==> config.mk <==
export PLATFORM = asap7
export DESIGN_NAME = mem_stage
export DESIGN_NICKNAME = d
export VERILOG_FILES = /design/src/rtl/mips_pkg.sv /design/src/rtl/mem_stage_dmem_fsm.sv /design/src/rtl/mem_stage.sv
export SDC_FILE = /design/constraint.sdc
export NUM_CORES = 1
export LEC_CHECK = 0
export BUFFER_PORTS_ARGS = -buffer_cell BUFx4_ASAP7_75t_R
export CORE_MARGIN = 2
export CORE_UTILIZATION = 35
export CORNER = WC
export CTS_BUF_LIST = BUFx8_ASAP7_75t_R BUFx16f_ASAP7_75t_R
export DETAILED_ROUTE_END_ITERATION = 6
export PLACE_DENSITY = 0.69
export REMOVE_ABC_BUFFERS = 1
export SYNTH_ARGS = -nofsm -noshare
export SYNTH_HDL_FRONTEND = slang
export SYNTH_HIERARCHICAL = 1
export SYNTH_MINIMUM_KEEP_SIZE = 0
export SYNTH_SLANG_ARGS = --single-unit
==> constraint.sdc <==
# times in ps, capacitances in fF
create_clock -name clk -period 970 [get_ports clk]
set_input_delay 194 -clock clk [delete_from_list [all_inputs] [get_ports clk]]
set_output_delay 194 -clock clk [all_outputs]
set_load 0.5 [all_outputs]
==> src/rtl/mips_pkg.sv <==
// Shared encodings for the MEM stage: data-memory FSM states and access classification.
package mips_pkg;

    typedef enum logic {
        DMEM_IDLE = 1'b0,
        DMEM_WAIT = 1'b1
    } dmem_state_e;

    typedef enum logic [1:0] {
        ACC_NONE       = 2'd0,
        ACC_LOAD       = 2'd1,
        ACC_STORE      = 2'd2,
        ACC_MISALIGNED = 2'd3
    } acc_type_e;

    localparam int DMEM_CNT_W = 8;

    // A read+write combination is treated as a store.
    function automatic acc_type_e classify_access(input logic       mem_read,
                                                  input logic       mem_write,
                                                  input logic [1:0] addr_lo);
        acc_type_e acc;
        acc = ACC_LOAD;
        if (!(mem_read || mem_write)) begin
            acc = ACC_NONE;
        end else if (addr_lo != 2'b00) begin
            acc = ACC_MISALIGNED;
        end else if (mem_write) begin
            acc = ACC_STORE;
        end
        return acc;
    endfunction

endpackage

==> src/rtl/mem_stage_dmem_fsm.sv <==
// Data-memory handshake FSM with WAIT-cycle timeout and sticky bus-error flag.
// state | meaning
// IDLE  | no access outstanding, or access issued and acked in its first cycle
// WAIT  | request outstanding, counting cycles until ack or timeout
module dmem_fsm
    import mips_pkg::*;
#(
    parameter int TIMEOUT_CYCLES = 16
) (
    input  logic clk,
    input  logic reset,
    input  logic i_access,
    input  logic i_ack,
    output logic o_req,
    output logic o_timeout,
    output logic o_bus_error
);

    localparam logic [DMEM_CNT_W-1:0] TIMEOUT_LIM = DMEM_CNT_W'(TIMEOUT_CYCLES);

    dmem_state_e           state_q, state_d;
    logic [DMEM_CNT_W-1:0] cnt_q, cnt_d;
    logic                  bus_err_q, bus_err_d;

    assign o_timeout   = (state_q == DMEM_WAIT) && (cnt_q == TIMEOUT_LIM);
    assign o_req       = i_access & ~o_timeout;
    assign o_bus_error = bus_err_q;

    always_comb begin
        state_d   = state_q;
        cnt_d     = cnt_q;
        bus_err_d = bus_err_q;
        case (state_q)
            DMEM_IDLE: begin
                if (o_req && !i_ack) begin
                    state_d = DMEM_WAIT;
                    cnt_d   = DMEM_CNT_W'(1);
                end
            end
            DMEM_WAIT: begin
                if (o_timeout) begin
                    state_d   = DMEM_IDLE;
                    cnt_d     = '0;
                    bus_err_d = 1'b1;
                end else if (i_ack || !i_access) begin
                    state_d = DMEM_IDLE;
                    cnt_d   = '0;
                end else begin
                    cnt_d = cnt_q + DMEM_CNT_W'(1);
                end
            end
            default: begin
                state_d = DMEM_IDLE;
                cnt_d   = '0;
            end
        endcase
    end

    always_ff @(posedge clk or posedge reset) begin
        if (reset) begin
            state_q   <= DMEM_IDLE;
            cnt_q     <= '0;
            bus_err_q <= 1'b0;
        end else begin
            state_q   <= state_d;
            cnt_q     <= cnt_d;
            bus_err_q <= bus_err_d;
        end
    end

endmodule

==> src/rtl/mem_stage.sv <==
// MIPS MEM stage: EX/MEM and MEM/WB pipeline registers around a stalling data-memory port.
module mem_stage
    import mips_pkg::*;
#(
    parameter int TIMEOUT_CYCLES = 16
) (
    input  logic        clk,
    input  logic        reset,
    input  logic [31:0] i_alu_result,
    input  logic [31:0] i_read_data_2,
    input  logic [4:0]  i_write_register,
    input  logic        i_reg_write,
    input  logic        i_mem_read,
    input  logic        i_mem_write,
    input  logic        i_mem_to_reg,
    output logic        o_dmem_req,
    output logic        o_dmem_we,
    output logic [31:0] o_dmem_addr,
    output logic [31:0] o_dmem_wdata,
    input  logic        i_dmem_ack,
    input  logic [31:0] i_dmem_rdata,
    output logic        o_stall,
    output logic [31:0] o_alu_result,
    output logic [31:0] o_read_data,
    output logic [4:0]  o_write_register,
    output logic        o_reg_write,
    output logic        o_mem_to_reg,
    output logic [31:0] o_fwd_value,
    output logic [4:0]  o_fwd_reg,
    output logic        o_fwd_valid,
    output logic        o_misaligned,
    output logic        o_bus_error
);

    logic [31:0] ex_alu_q, ex_alu_d;
    logic [31:0] ex_rd2_q, ex_rd2_d;
    logic [4:0]  ex_wr_q, ex_wr_d;
    logic        ex_rw_q, ex_rw_d;
    logic        ex_mr_q, ex_mr_d;
    logic        ex_mw_q, ex_mw_d;
    logic        ex_m2r_q, ex_m2r_d;

    logic [31:0] wb_alu_q, wb_alu_d;
    logic [31:0] wb_rdata_q, wb_rdata_d;
    logic [4:0]  wb_wr_q, wb_wr_d;
    logic        wb_rw_q, wb_rw_d;
    logic        wb_m2r_q, wb_m2r_d;

    acc_type_e acc;
    logic      access_valid;
    logic      timeout;

    assign acc          = classify_access(ex_mr_q, ex_mw_q, ex_alu_q[1:0]);
    assign access_valid = (acc == ACC_LOAD) || (acc == ACC_STORE);

    dmem_fsm #(
        .TIMEOUT_CYCLES(TIMEOUT_CYCLES)
    ) u_dmem_fsm (
        .clk        (clk),
        .reset      (reset),
        .i_access   (access_valid),
        .i_ack      (i_dmem_ack),
        .o_req      (o_dmem_req),
        .o_timeout  (timeout),
        .o_bus_error(o_bus_error)
    );

    assign o_stall      = o_dmem_req & ~i_dmem_ack;
    assign o_dmem_we    = ex_mw_q;
    assign o_dmem_addr  = ex_alu_q;
    assign o_dmem_wdata = ex_rd2_q;
    assign o_misaligned = (acc == ACC_MISALIGNED);

    assign o_fwd_valid = ex_rw_q & ~ex_m2r_q & (ex_wr_q != 5'd0);
    assign o_fwd_value = ex_alu_q;
    assign o_fwd_reg   = ex_wr_q;

    always_comb begin
        ex_alu_d = ex_alu_q;
        ex_rd2_d = ex_rd2_q;
        ex_wr_d  = ex_wr_q;
        ex_rw_d  = ex_rw_q;
        ex_mr_d  = ex_mr_q;
        ex_mw_d  = ex_mw_q;
        ex_m2r_d = ex_m2r_q;
        if (!o_stall) begin
            ex_alu_d = i_alu_result;
            ex_rd2_d = i_read_data_2;
            ex_wr_d  = i_write_register;
            ex_rw_d  = i_reg_write;
            ex_mr_d  = i_mem_read;
            ex_mw_d  = i_mem_write;
            ex_m2r_d = i_mem_to_reg;
        end
    end

    // Stall cycles, misaligned accesses and aborted accesses all retire as all-zero bubbles.
    always_comb begin
        wb_alu_d   = '0;
        wb_rdata_d = '0;
        wb_wr_d    = '0;
        wb_rw_d    = 1'b0;
        wb_m2r_d   = 1'b0;
        if (!o_stall && (acc != ACC_MISALIGNED) && !timeout) begin
            wb_alu_d   = ex_alu_q;
            wb_rdata_d = (acc == ACC_LOAD) ? i_dmem_rdata : 32'd0;
            wb_wr_d    = ex_wr_q;
            wb_rw_d    = ex_rw_q & (acc != ACC_STORE);
            wb_m2r_d   = ex_m2r_q;
        end
    end

    always_ff @(posedge clk or posedge reset) begin
        if (reset) begin
            ex_alu_q   <= '0;
            ex_rd2_q   <= '0;
            ex_wr_q    <= '0;
            ex_rw_q    <= 1'b0;
            ex_mr_q    <= 1'b0;
            ex_mw_q    <= 1'b0;
            ex_m2r_q   <= 1'b0;
            wb_alu_q   <= '0;
            wb_rdata_q <= '0;
            wb_wr_q    <= '0;
            wb_rw_q    <= 1'b0;
            wb_m2r_q   <= 1'b0;
        end else begin
            ex_alu_q   <= ex_alu_d;
            ex_rd2_q   <= ex_rd2_d;
            ex_wr_q    <= ex_wr_d;
            ex_rw_q    <= ex_rw_d;
            ex_mr_q    <= ex_mr_d;
            ex_mw_q    <= ex_mw_d;
            ex_m2r_q   <= ex_m2r_d;
            wb_alu_q   <= wb_alu_d;
            wb_rdata_q <= wb_rdata_d;
            wb_wr_q    <= wb_wr_d;
            wb_rw_q    <= wb_rw_d;
            wb_m2r_q   <= wb_m2r_d;
        end
    end

    assign o_alu_result     = wb_alu_q;
    assign o_read_data      = wb_rdata_q;
    assign o_write_register = wb_wr_q;
    assign o_reg_write      = wb_rw_q;
    assign o_mem_to_reg     = wb_m2r_q;

endmodule

# After elaboration in Yosys (flattened, before gate mapping)
# Index checks and enable logic that the tools add are counted.
[op_classes] addsub=1 mul=0 n_div=0 order_cmp=0 eq_ne=7 n_shift=0 muxes=17 n_bitwise=9 n_reduce_logical=14
[ops] operator="$mux W32" n=3
[ops] operator="$mux W8" n=3
[ops] operator="$pmux W8 S2" n=1
[ops] operator="$add A8 B1 Y8 const B" n=1
[ops] operator="$eq A8 B5 Y1 const B" n=1
[ops] operator="$mux W2" n=3
[ops] operator="$and A1 B1 Y1" n=5
[ops] operator="$mux W1" n=5
[ops] operator="$mux W5" n=1
[ops] operator="$reduce_bool A5 Y1" n=1
[ops] operator="$eq A2 B2 Y1 const B" n=2
[ops] operator="$logic_and A1 B1 Y1" n=4
[ops] operator="$logic_not A1 Y1" n=4
[ops] operator="$ne A2 B2 Y1 const B" n=2
[ops] operator="$not A1 Y1" n=4
[ops] operator="$logic_or A1 B1 Y1" n=3
[ops] operator="$eq A2 B1 Y1 const B" n=1
[ops] operator="$ne A2 B1 Y1 const B" n=1
[ops] operator="$pmux W1 S2" n=1
[ops] operator="$reduce_and A2 Y1" n=1
[ops] operator="$reduce_bool A2 Y1" n=1
[totals] reg_bits=154 latch_bits=0 ram_bits=0 romBits=0 input_bits=108 output_inout_bits=178 word_cells=63 n_memories=0

# Logic depth before layout (Yosys ltp)
# Gate-level depths: netlist (run 1).
[depth] ltp_word=11 ltp_mapped=9 depth_no_buf=6

# Cells and area by module
# The synthesis (run 1) kept the hierarchy.
[modules_own_cells] module="mem_stage" n_inst=1 cells_per_inst=586 area_per_inst_um2=87.247 seq_area_each_um2=54.588
[modules_own_cells] module="dmem_fsm" n_inst=1 cells_per_inst=68 area_per_inst_um2=8.631 seq_area_each_um2=3.791

# Worst setup path after synthesis (run 1)
# Ideal clock, no wire load.
[synth_timing] path_kind="flip-flop to output port" startpoint="register ex_alu_q[1] (netlist: o_dmem_addr[1])" endpoint="output port o_stall" arrival_time_ps=436.1 required_time_ps=776.0 path_slack_ps=339.9 stages_incl_launch_ff=9 n_path_buf=4 cell_sequence="DFFASRHQNx1 -> OA211x2 -> BUFx2 -> BUFx2 -> AND2x2 -> NAND2x1 -> BUFx2 -> BUFx2 -> INVx1"
[synth_between] elab_chain_len=7 elab_cells_between_ends=8 cone_classes="eq/ne (2); mux (2); bitwise (2); reduce/logical (2)"
[synth_rtl] element="from (decl)" line_no="mem_stage.sv:35" rtl="logic [31:0] ex_alu_q, ex_alu_d;"
[synth_rtl] element="from (signal assigned)" line_no="mem_stage.sv:128" rtl="ex_alu_q <= ex_alu_d;"
[synth_rtl] element="$reduce_bool A2 Y1 *" line_no="mips_pkg.sv:26" rtl="end else if (addr_lo != 2'b00) begin"
[synth_rtl] element="$mux W2 *" line_no="mips_pkg.sv:26"
[synth_rtl] element="$mux W2 *" line_no="mips_pkg.sv:24" rtl="if (!(mem_read || mem_write)) begin"
[synth_rtl] element="$eq A2 B1 Y1 or $eq A2 B2 Y1 (tied branches)" line_no="mem_stage.sv:54" rtl="assign access_valid = (acc == ACC_LOAD) || (acc == ACC_STORE);"
[synth_rtl] element="$logic_or A1 B1 Y1 *" line_no="mem_stage.sv:54"
[synth_rtl] element="named net access_valid" line_no="mem_stage.sv:50" rtl="logic access_valid;"
[synth_rtl] element="$and A1 B1 Y1 *" line_no="mem_stage_dmem_fsm.sv:26" rtl="assign o_req = i_access & ~o_timeout;"
[synth_rtl] element="named net o_dmem_req" line_no="mem_stage.sv:16" rtl="output logic o_dmem_req,"
[synth_rtl] element="$and A1 B1 Y1 *" line_no="mem_stage.sv:68" rtl="assign o_stall = o_dmem_req & ~i_dmem_ack;"
[synth_rtl] element="to (decl)" line_no="mem_stage.sv:22" rtl="output logic o_stall,"
# Mark *: on every way through the listed nets, which the timed path passes. The rest lies on a longest branch.

# Final worst setup path (run 1)
[layout_timing] startpoint="register u_dmem_fsm.cnt_q[0]" endpoint="output port o_dmem_req"
[layout_between] elab_chain_len=4
[layout_rtl] element="from (decl)" line_no="mem_stage_dmem_fsm.sv:22" rtl="logic [DMEM_CNT_W-1:0] cnt_q, cnt_d;"
[layout_rtl] element="from (signal assigned)" line_no="mem_stage_dmem_fsm.sv:66" rtl="cnt_q <= cnt_d;"
[layout_rtl] element="$eq A8 B5 Y1" line_no="mem_stage_dmem_fsm.sv:25" rtl="assign o_timeout = (state_q == DMEM_WAIT) && (cnt_q == TIMEOUT_LIM);"
[layout_rtl] element="$logic_and A1 B1 Y1" line_no="mem_stage_dmem_fsm.sv:25"
[layout_rtl] element="$not A1 Y1" line_no="mem_stage_dmem_fsm.sv:26"
[layout_rtl] element="$and A1 B1 Y1" line_no="mem_stage_dmem_fsm.sv:26"
[layout_rtl] element="to (decl)" line_no="mem_stage.sv:16"
# Every way passes these cells.

==> qor.tcl, run 1 <==
set qor(run_status) {completed}
set qor(remaining_drc_errors) 0
set qor(wire_length_of_the_first_global_routing_pass_mm) 3.96
set qor(floorplan.initialDensity_pct) 35.9
set qor(detailed_routing_iteration_count_for_the_pre_antenna_repair_pass) 4
set qor(ff2ff_setup_slack_ps) 294
set qor(synth.cell_area_um2) 95.9
set qor(flow.area_growth_from_synthesis_pct) 43.4
set qor(synth_seq_cells) 154
set qor(die_area_um2) 422
set qor(critical-path-top-delay-family) {simple AND/OR/NAND/NOR gates}
set qor(final.setup.worst_slack_ps) 165
set qor(drt_iter0_markers) 204
set qor(crit_cells) 6
set qor(std_cell_rows) 60
set qor(cts_tree) {built}
set qor(hpwl_mm) 2.03
set qor(ir_drop_worst_case_vdd_v) 0.00138
set qor(pwr-share-clk_pct) 45.6
set qor(power.share.combinational_pct) 20.4
set qor(p_sw_share_pct) 29.2
set qor(setup.worst_path.end) {o_dmem_req}
set qor(switchingPower_w) 0.000110
set qor(fin_crit_sh_pct) 83.0
set qor(setup-violations-final) 0
set qor(regToRegEndpoint) {o_dmem_addr[4]}
set qor(synth_seq_area_share_pct) 60.9
set qor(finalHoldViolCount) 0
set qor(post-route-min-period_ps) 805
set qor(grt_util_all_layers_pct) 7.43
set qor(worst_setup_path_end_kind) {primary output}
set qor(wirelength_m2_um) 912
set qor(cp.required_ps) 776
set qor(m4RoutedLength_um) 483
set qor(pre_cts_worst_setup_slack_ps) 260
set qor(synthesis.instances) 654
set qor(power_density_nw_per_um2) 2740
set qor(n_antenna_cell) 0
set qor(vias) 7083
set qor(timing.critical_path.from_type) {register}
set qor(worst_path_largest_cell_delay_ps) 121
set qor(first_global_vias) 6785
set qor(placement.io_buffers) 285
set qor(average_cell_area_after_synthesis_um2) 0.147
set qor(drtAntennaViolNets) 0
set qor(routedWlPerCell_um) 2.23
set qor(layout.nets) 1152
set qor(clkSlewWorstSetupHoldPaths_ps) 19
set qor(timing.critical_path.fanout_max) 75
set qor(core-area_um2) 267
set qor(r2r-start) {u_dmem_fsm/cnt_q[0]}
set qor(timing.max_slew.rel_slack_pct) 17.3
set qor(timing.hold.worst.class) {reg2reg}
set qor(post_route_cells_drive_above_1_share_pct) 32.6
set qor(ff2ff_path_depth) 7
set qor(yosysWarningCount) 33
set qor(p_leak_nw) 1490
set qor(worstMarginPinSlew_ps) 265
set qor(whs_ps) 77.2
set qor(cts.htree.levels) 4
set qor(die_height_um) 20.6
set qor(die_width_um) 20.6
set qor(cts.sink_count) 154
set qor(cts_root_buffer) {BUFx8}
set qor(internal_portion_of_total_power_w) 0.000265
set qor(crit_chain) {AND4x2, AND3x1, NAND2x1, AND2x2, BUFx5, BUFx4}
set qor(timing.critical_path.arrival_ps) 611
set qor(io_pins) 286
set qor(synthDistinctLibCells) 30
set qor(clock_path_buffers) 2
set qor(cts_inserted_buffers) 17
set qor(clock-skew-final_ps) 8.78
set qor(critical_path_class) {reg2out}
set qor(postCtsHoldBufs) 0
set qor(post-cts-setup-buffer-count) 0
set qor(finalWirelength_mm) 2.63
set qor(maxCapViolCount) 0
set qor(critical-path-slowest-cell) {DFFASRHQNx1}
set qor(fmaxAchievable_mhz) 1240
set qor(clkLatencyLatePin_ps) 112
set qor(timing.final.max_slew_violations) 0
set qor(grt_remaining_overflow) 0
set qor(detail_route.vias_per_cell) 6.02
set qor(routabilityCongestion) 0.559
set qor(routed-wl-m3_mm) 1.07
set qor(maximum_number_of_pins_on_one_net_before_global_route_repair) 82
set qor(timing.critical_path.buf_inv) 2
set qor(power.sequential.fraction_pct) 34.1
set qor(critPathLaunch) {u_dmem_fsm/cnt_q[0]}
set qor(rsz0062_at_grt) {no}
set qor(ctsResizeCount) 0
[metrics by stage]
stage | TNS (ps) | instances | util (%) | power (W) | cell area, um^2
after floorplan | -97.6 | 733 | - | 0.000166 | 96.7
after global placement | 0 | 1145 | 48.7 | 0.000207 | 130
after detailed placement | 0 | 1145 | 48.7 | 0.000208 | 130
after CTS | 0 | 1177 | 51.5 | 0.000380 | 137
after global routing | 0 | 1177 | 51.5 | 0.000389 | 137
final | 0 | 1177 | 51.5 | 0.000376 | 137
[cell usage in the layout (no fill, tap or decap), types with 3 or more instances in the layout]
master       count
BUFx4          285
INVx1          157
DFFASRHQNx1    154
TIEHIx1        154
AND3x1         115
AO21x1          82
NOR2x1          30
BUFx16f         16
NOR2x2          10
NAND2x1          4
INVx5            4
INVx3            3
AOI21x1          3
AND4x1           3
INVx4            3
BUFx2            3
[Yosys cell counts (all sizes together)]
cell	instances	area share, %
OR4	2	0.23
NAND2	4	0.36
NOR3	1	0.17
NOR2	40	4.3
AND3	115	10
DFFASRHQN	154	61
AO221	1	0.15
AND4	4	0.44
OR5	1	0.12
BUF	73	6.1
AO21	83	7.6
OR3	2	0.18
INV	159	7.3
AND2	2	0.18
OA211	2	0.24
AOI22	1	0.15
AO211	1	0.24
AOI21	3	0.36
TIEHI	2	0.091
AO32	2	0.24
OAI21	1	0.12
OR2	1	0.091
[routing by layer]
layer,up-vias,global-route usage [%],share of wire (%)
M7,-,0,0
M6,0,0,0
M5,0,3.08,6.2
M4,138,6.25,18
M3,550,12.7,41
M2,3793,15.1,35
M1,2602,-,-
[power groups by stage]
| stage | Combinational [W] | Sequential (W) | Clock (W) |
|---|---|---|---|
| 4_1_cts | 0.0000777 | 0.000128 | 0.000174 |
| 2_1_floorplan | 0.0000357 | 0.000130 | 0 |
| 3_3_place_gp | 0.0000771 | 0.000130 | 0 |
| 5_1_grt | 0.0000815 | 0.000129 | 0.000178 |
| 6_report | 0.0000767 | 0.000128 | 0.000171 |
| 3_5_place_dp | 0.0000774 | 0.000130 | 0 |
[cell type report]
cell class | count | area, um^2
clock buffer | 18 | 5.48
clock inverter | 14 | 2.01
fill | 1342 | 129
inverter | 159 | 7.03
multi-input combinational | 266 | 24.6
sequential | 154 | 58.4
tap | 120 | 3.50
tie | 154 | 6.74
timing repair buffer | 292 | 29.7
[worst min path at each step]
stage                         start  slack, ps  cells after the start             endpoint
floorplan                   ex_rw_q         83                      1          o_reg_write
global placement     o_dmem_addr[4]         84                      1      o_alu_result[4]
detailed placement     o_fwd_reg[2]         85                      1  o_write_register[2]
CTS                 o_dmem_addr[31]         77                      1     o_alu_result[31]
global route        o_dmem_addr[31]         80                      1     o_alu_result[31]
finish              o_dmem_addr[31]         77                      1     o_alu_result[31]
[cells by family after synthesis]
| group | Yosys count | share of synthesized area [%] |
|---|---|---|
| AOI/OAI and AO/OA | 94 | 9.11 |
| buffers and inverters | 232 | 13.4 |
| other | 2 | 0.0912 |
| DFF | 154 | 60.9 |
| and+or+nand+nor | 172 | 16.5 |
No activity file was read; power rests on OpenSTA's default activity.
==> run 2, diff against run 1 <==
- PLACE_DENSITY: 0.69 -> 0.71
- clock period: 970 -> 650 ps (I/O delays scaled with it)
==> run 2 against run 1 <==
Non-clock buffer count is 11 higher. Sequential power increased by 48%. Cell count is 0.93% higher. Clock skew is 2.2 ps higher. Setup slack got worse by 150 ps. Core utilization increased by 0.30 points. Critical path depth rose by 1. Sequential cell count unchanged. Largest power group unchanged.
==> qor.tcl, run 2 (same netlist as run 1, synthesis figures left out) <==
set qor(regToRegEndpoint) {o_alu_result[11]}
set qor(routabilityCongestion) 0.554
set qor(min_to) {o_read_data[23]}
set qor(clock_path_buffers) 2
set qor(postLayoutCoreUtil_pct) 51.8
set qor(die_area_um2) 422
set qor(drtAntennaViolNets) 0
set qor(first_global_vias) 6576
set qor(die_height_um) 20.6
set qor(setup-violations-final) 0
set qor(routedWlPerCell_um) 2.24
set qor(cts.htree.levels) 4
set qor(grt_remaining_overflow) 0
set qor(timing.hold.worst.class) {in2reg}
set qor(timing.max_slew.rel_slack_pct) 26.6
set qor(placement.io_buffers) 285
set qor(post_layout_nonfiller_instances) 1188
set qor(cts_root_buffer) {BUFx8}
set qor(drt_iter0_markers) 225
set qor(hp-start) {i_dmem_rdata[23]}
set qor(n_antenna_cell) 0
set qor(maxCapViolCount) 0
set qor(ir_drop_worst_case_vdd_v) 0.00210
set qor(core-area_um2) 267
set qor(critical-path-slowest-cell) {DFFASRHQNx1}
set qor(timing.critical_path.buf_inv) 2
set qor(flow.area_growth_from_synthesis_pct) 44.2
set qor(most-common-layout-cells) {BUFx4, INVx1, DFFASRHQNx1, TIEHIx1, AND3x1}
set qor(cts_tree) {built}
set qor(clkSlewWorstSetupHoldPaths_ps) 19
set qor(ff2ff_path_depth) 7
set qor(post_route_cells_drive_above_1_share_pct) 33.3
set qor(nFillCells) 1331
set qor(wire_length_of_the_first_global_routing_pass_mm) 3.96
set qor(timing.hold.worst_path_depth) 2
set qor(die_width_um) 20.6
set qor(rsz0062_at_grt) {no}
set qor(cts_inserted_buffers) 17
set qor(placedCellCount) 1154
set qor(timing.critical_path.from_type) {register}
set qor(fin_crit_sh_pct) 97.0
set qor(maximum_number_of_pins_on_one_net_before_global_route_repair) 66
set qor(grt_util_all_layers_pct) 7.44
set qor(layout.nets) 1163
set qor(critical_path_class) {reg2out}
set qor(r2r-start) {u_dmem_fsm/cnt_q[6]}
set qor(final.setup.worst_slack_ps) 19.3
set qor(detailed_routing_iteration_count_for_the_pre_antenna_repair_pass) 4
set qor(cpMostUsedCell) {NAND2x1}
set qor(floorplan.initialDensity_pct) 35.9
set qor(finalHoldViolCount) 0
set qor(worst_setup_path_end_kind) {primary output}
set qor(final.setup.tns_ps) 0
set qor(post-route-min-period_ps) 631
set qor(fmaxAchievable_mhz) 1590
set qor(pre_cts_worst_setup_slack_ps) 80.9
set qor(mostFrequentLayoutCell) {BUFx4}
set qor(clkLatencyLatePin_ps) 114
set qor(p_leak_nw) 1510
set qor(power_density_nw_per_um2) 4070
set qor(std_cell_rows) 60
set qor(worst_path_largest_cell_delay_ps) 104
set qor(ff2ff_setup_slack_ps) 125
set qor(cp.required_ps) 520
set qor(worstMarginPinSlew_ps) 235
set qor(run_status) {completed}
set qor(io_pins) 286
set qor(whs_ps) 52.1
set qor(timing.final.max_slew_violations) 0
set qor(timing.critical_path.fanout_max) 14
set qor(crit_chain) {AND4x2, AND3x1, NAND2x1, AND2x4, NAND2x1, INVx1, BUFx4}
set qor(cts.sink_count) 154
set qor(critical-path-top-delay-family) {simple AND/OR/NAND/NOR gates}
set qor(vias) 7214
set qor(remaining_drc_errors) 0
set qor(hpwl_mm) 2.06
set qor(clock-skew-final_ps) 10.9
set qor(detail_route.vias_per_cell) 6.07
set qor(timing.critical_path.arrival_ps) 501
set qor(finalWirelength_mm) 2.66
-- run 2: worst max-delay path by stage --
stage          slack, ps          endpoint           startpoint  cells after the start
6_report              19           o_stall  u_dmem_fsm/cnt_q[6]                      7
5_1_grt                1           o_stall  u_dmem_fsm/cnt_q[6]                      7
4_1_cts               18           o_stall  u_dmem_fsm/cnt_q[6]                      7
3_3_place_gp          95  o_alu_result[15]  u_dmem_fsm/cnt_q[2]                      7
3_5_place_dp          81  o_alu_result[15]  u_dmem_fsm/cnt_q[2]                      7
2_1_floorplan       -290           o_stall           i_dmem_ack                      3
-- run 2: repair_timing --
action                                  4_1_cts  5_1_grt
endpoints found under the setup margin        1        0
setup buffers                                 2        0
gates resized for setup                       1        0
hold buffers                                  0        0
-- run 2: layer usage --
layer / global-route usage (%) / up-vias / routed length [um]
M7: 0 / - / 0
M6: 0 / 0 / 0
M5: 2.52 / 0 / 134
M4: 6.25 / 138 / 472
M3: 12.4 / 607 / 1110
M2: 16.0 / 3845 / 943
M1: - / 2624 / -
-- run 2: cell type report --
cell class	instances	area (um^2)	share of cell area, %
flip-flops and latches	154	58.4	42.2
repair buffers	303	30.7	22.2
multi-input cells	266	24.6	17.8
inverters	159	7.03	5.08
tie cells	154	6.74	4.87
clock buffers	18	5.48	3.96
well taps	120	3.50	2.53
clock inverters	14	1.81	1.31
-- run 2: power by group --
part	internal (W)	switching, W	leakage (nW)
sequential	0.000181	0.00000852	339
combinational	0.0000638	0.0000522	1020
clock	0.000152	0.000104	143
-- run 2: stage by stage --
| step | power [W] | instance area, um^2 |
|---|---|---|
| after global routing | 0.000582 | 138 |
| after CTS | 0.000568 | 138 |
| after floorplan | 0.000247 | 96.7 |
| after global placement | 0.000310 | 131 |
| after detailed placement | 0.000311 | 131 |
| final | 0.000563 | 138 |
==> run 3, diff against run 2 <==
- SYNTH_HIERARCHICAL: 1 -> default
- SYNTH_MINIMUM_KEEP_SIZE: 0 -> default
==> run 3 against run 2 <==
First-iteration DRC count is 16% lower. Area after synthesis up 2.8%. Final area is 0.95% higher. Clock power down 4%. Power decreased by 4.9%.
==> qor.tcl, run 3 <==
set qor(finalHoldViolCount) 0
set qor(cts_root_buffer) {BUFx8}
set qor(synthesis.instances) 652
set qor(ys_top_cells_by_area) {DFFASRHQNx1, OA211x2, INVx1}
set qor(clock_path_buffers) 2
set qor(synth.cells.most_frequent) {INVx1, DFFASRHQNx1, AO21x1, OA211x2, BUFx2}
set qor(switchingPower_w) 0.000153
set qor(clkSlewWorstSetupHoldPaths_ps) 22
set qor(postCtsHoldBufs) 0
set qor(power.share.combinational_pct) 19.4
set qor(cp.required_ps) 520
set qor(synth.largest_area_cell) {DFFASRHQNx1}
set qor(timing.max_slew.rel_slack_pct) 22.6
set qor(synth_top_cell_area_share_pct) 59.2
set qor(average_cell_area_after_synthesis_um2) 0.151
set qor(floorplan.initialDensity_pct) 35.9
set qor(first_global_vias) 6741
set qor(power.sequential.fraction_pct) 34.6
set qor(routabilityCongestion) 0.535
set qor(cts.sink_count) 154
set qor(setup-violations-final) 0
set qor(cts.htree.levels) 4
set qor(timing.critical_path.arrival_ps) 486
set qor(pwr-share-clk_pct) 45.9
set qor(timing.hold.worst.class) {in2reg}
set qor(die_area_um2) 432
set qor(whs_ps) 56.8
set qor(worstMarginPinSlew_ps) 248
set qor(run_status) {completed}
set qor(cts_tree) {built}
set qor(grt_util_all_layers_pct) 7.48
set qor(critical_path_class) {reg2out}
set qor(post-cts-setup-buffer-count) 0
set qor(die_height_um) 20.8
set qor(p_leak_nw) 1600
set qor(clock-skew-final_ps) 10.3
set qor(ff2ff_setup_slack_ps) 144
set qor(finalWirelength_mm) 2.68
set qor(post-route-min-period_ps) 616
set qor(routed-wl-m3_mm) 1.07
set qor(clkLatencyLatePin_ps) 115
set qor(fin_crit_sh_pct) 94.8
set qor(ctsResizeCount) 0
set qor(std_cell_rows) 61
set qor(most-common-layout-cells) {BUFx4, INVx1, DFFASRHQNx1, TIEHIx1}
set qor(flow.area_growth_from_synthesis_pct) 41.6
set qor(mostFrequentLayoutCell) {BUFx4}
set qor(nFillCells) 1378
set qor(synth.cell_area_um2) 98.6
set qor(vias) 7218
set qor(core-area_um2) 275
set qor(wirelength_m2_um) 955
set qor(worst_setup_path_end_kind) {primary output}
set qor(timing.final.max_slew_violations) 0
set qor(rsz0062_at_grt) {no}
set qor(m4RoutedLength_um) 467
set qor(drtAntennaViolNets) 0
set qor(placement.io_buffers) 285
set qor(timing.critical_path.from_type) {register}
set qor(timing.critical_path.fanout_max) 10
set qor(routedWlPerCell_um) 2.28
set qor(fmaxAchievable_mhz) 1620
set qor(yosysWarningCount) 1
set qor(p_sw_share_pct) 28.5
set qor(pre_cts_worst_setup_slack_ps) 146
set qor(cts_inserted_buffers) 17
set qor(detailed_routing_iteration_count_for_the_pre_antenna_repair_pass) 3
set qor(wire_length_of_the_first_global_routing_pass_mm) 4.04
set qor(ys_async_sr_fraction_pct) 100
set qor(detail_route.vias_per_cell) 6.14
set qor(maximum_number_of_pins_on_one_net_before_global_route_repair) 74
set qor(final.setup.worst_slack_ps) 33.7
set qor(synthDistinctLibCells) 28
set qor(drt_iter0_markers) 188
set qor(post_route_cells_drive_above_1_share_pct) 44.4
set qor(io_pins) 286
set qor(synth_seq_area_share_pct) 59.2
set qor(grt_remaining_overflow) 0
set qor(n_antenna_cell) 0
set qor(hpwl_mm) 2.05
set qor(internal_portion_of_total_power_w) 0.000381
set qor(synth_top_flop_cell) {DFFASRHQNx1}
set qor(synth_seq_cells) 154
set qor(ir_drop_worst_case_vdd_v) 0.00192
set qor(yosys.cell_count.top_type) {INVx1}
set qor(layout.nets) 1150
set qor(remaining_drc_errors) 0
set qor(maxCapViolCount) 0
set qor(power_density_nw_per_um2) 3840
set qor(die_width_um) 20.8
==> run 3: cell count changes after synthesis, moves of 4 or more <==
cell     change
BUFx3        +7
AND3x1     -112
AO21x1      -10
AO32x1       +5
AND2x2      +36
OAI21x1      +4
OA211x2     +70
NOR2x2      +10
NOR2x1      -11
==> run 3: cell type report <==
cell class | instances | area (um^2) | share of cell area [%]
inverters | 157 | 6.93 | 4.96
multi-input cells | 261 | 27.0 | 19.3
flip-flops and latches | 154 | 58.4 | 41.8
repair buffers | 297 | 30.3 | 21.7
clock buffers | 17 | 5.31 | 3.80
clock inverters | 13 | 1.40 | 1.00
well taps | 122 | 3.56 | 2.55
tie cells | 154 | 6.74 | 4.83
==> run 3: power by group through the flow <==
stage / clock [W] / sequential [W] / combinational [W]
global route: 0.000257 / 0.000186 / 0.000111
global placement: 0 / 0.000188 / 0.000105
detailed placement: 0 / 0.000188 / 0.000105
floorplan: 0 / 0.000188 / 0.0000505
finish: 0.000246 / 0.000185 / 0.000104
CTS: 0.000249 / 0.000185 / 0.000106
==> run 3: layer usage <==
metal,track usage [%],share of wire [%]
M2,15.9,36
M4,5.93,17
M3,12.5,40
M7,0,0
M6,0,0
M5,3.17,7.0
==> run 3: through the flow <==
| step | instances | utilization, % | setup TNS, ps | instance area (um^2) | total power (W) |
|---|---|---|---|---|---|
| after detailed placement | 1145 | 48.3 | 0 | 133 | 0.000294 |
| final | 1175 | 50.8 | 0 | 140 | 0.000535 |
| after global placement | 1145 | 48.3 | 0 | 133 | 0.000293 |
| after floorplan | 726 | - | -66306 | 99.0 | 0.000239 |
| after CTS | 1175 | 50.8 | 0 | 140 | 0.000540 |
| after global routing | 1175 | 50.8 | 0 | 140 | 0.000554 |
==> run 3: cell families (layout without fill, tap and decap cells) <==
family | after synthesis | after routing | share of synthesized area, %
flops | 154 | 154 | 59.2
compound gates | 161 | 161 | 16.9
buf+inv | 236 | 484 | 13.4
simple gates | 96 | 96 | 9.83
xor+xnor | 4 | 4 | 0.651
other cells | 1 | 154 | 0.0444
==> run 3: worst paths after layout <==
path | to | startpoint | cells past startpoint
min in group asynchronous | o_alu_result[31] | reset | 2
max | o_stall | u_dmem_fsm.cnt_q[5] | 5
min reg2reg | o_alu_result[7] | o_dmem_addr[7] | 1
max reg2reg | o_read_data[8] | u_dmem_fsm.cnt_q[2] | 5
min | o_dmem_wdata[11] | i_read_data_2[11] | 2
max in group asynchronous | o_read_data[24] | reset | 3
==> run 3: worst max-delay path, cell delays in order, from the launching register on <==
cell,delay (ps)
DFFASRHQNx1,116
INVx1,28
OR5x1,104
OAI21x1,40
INVx2,36
BUFx4,50
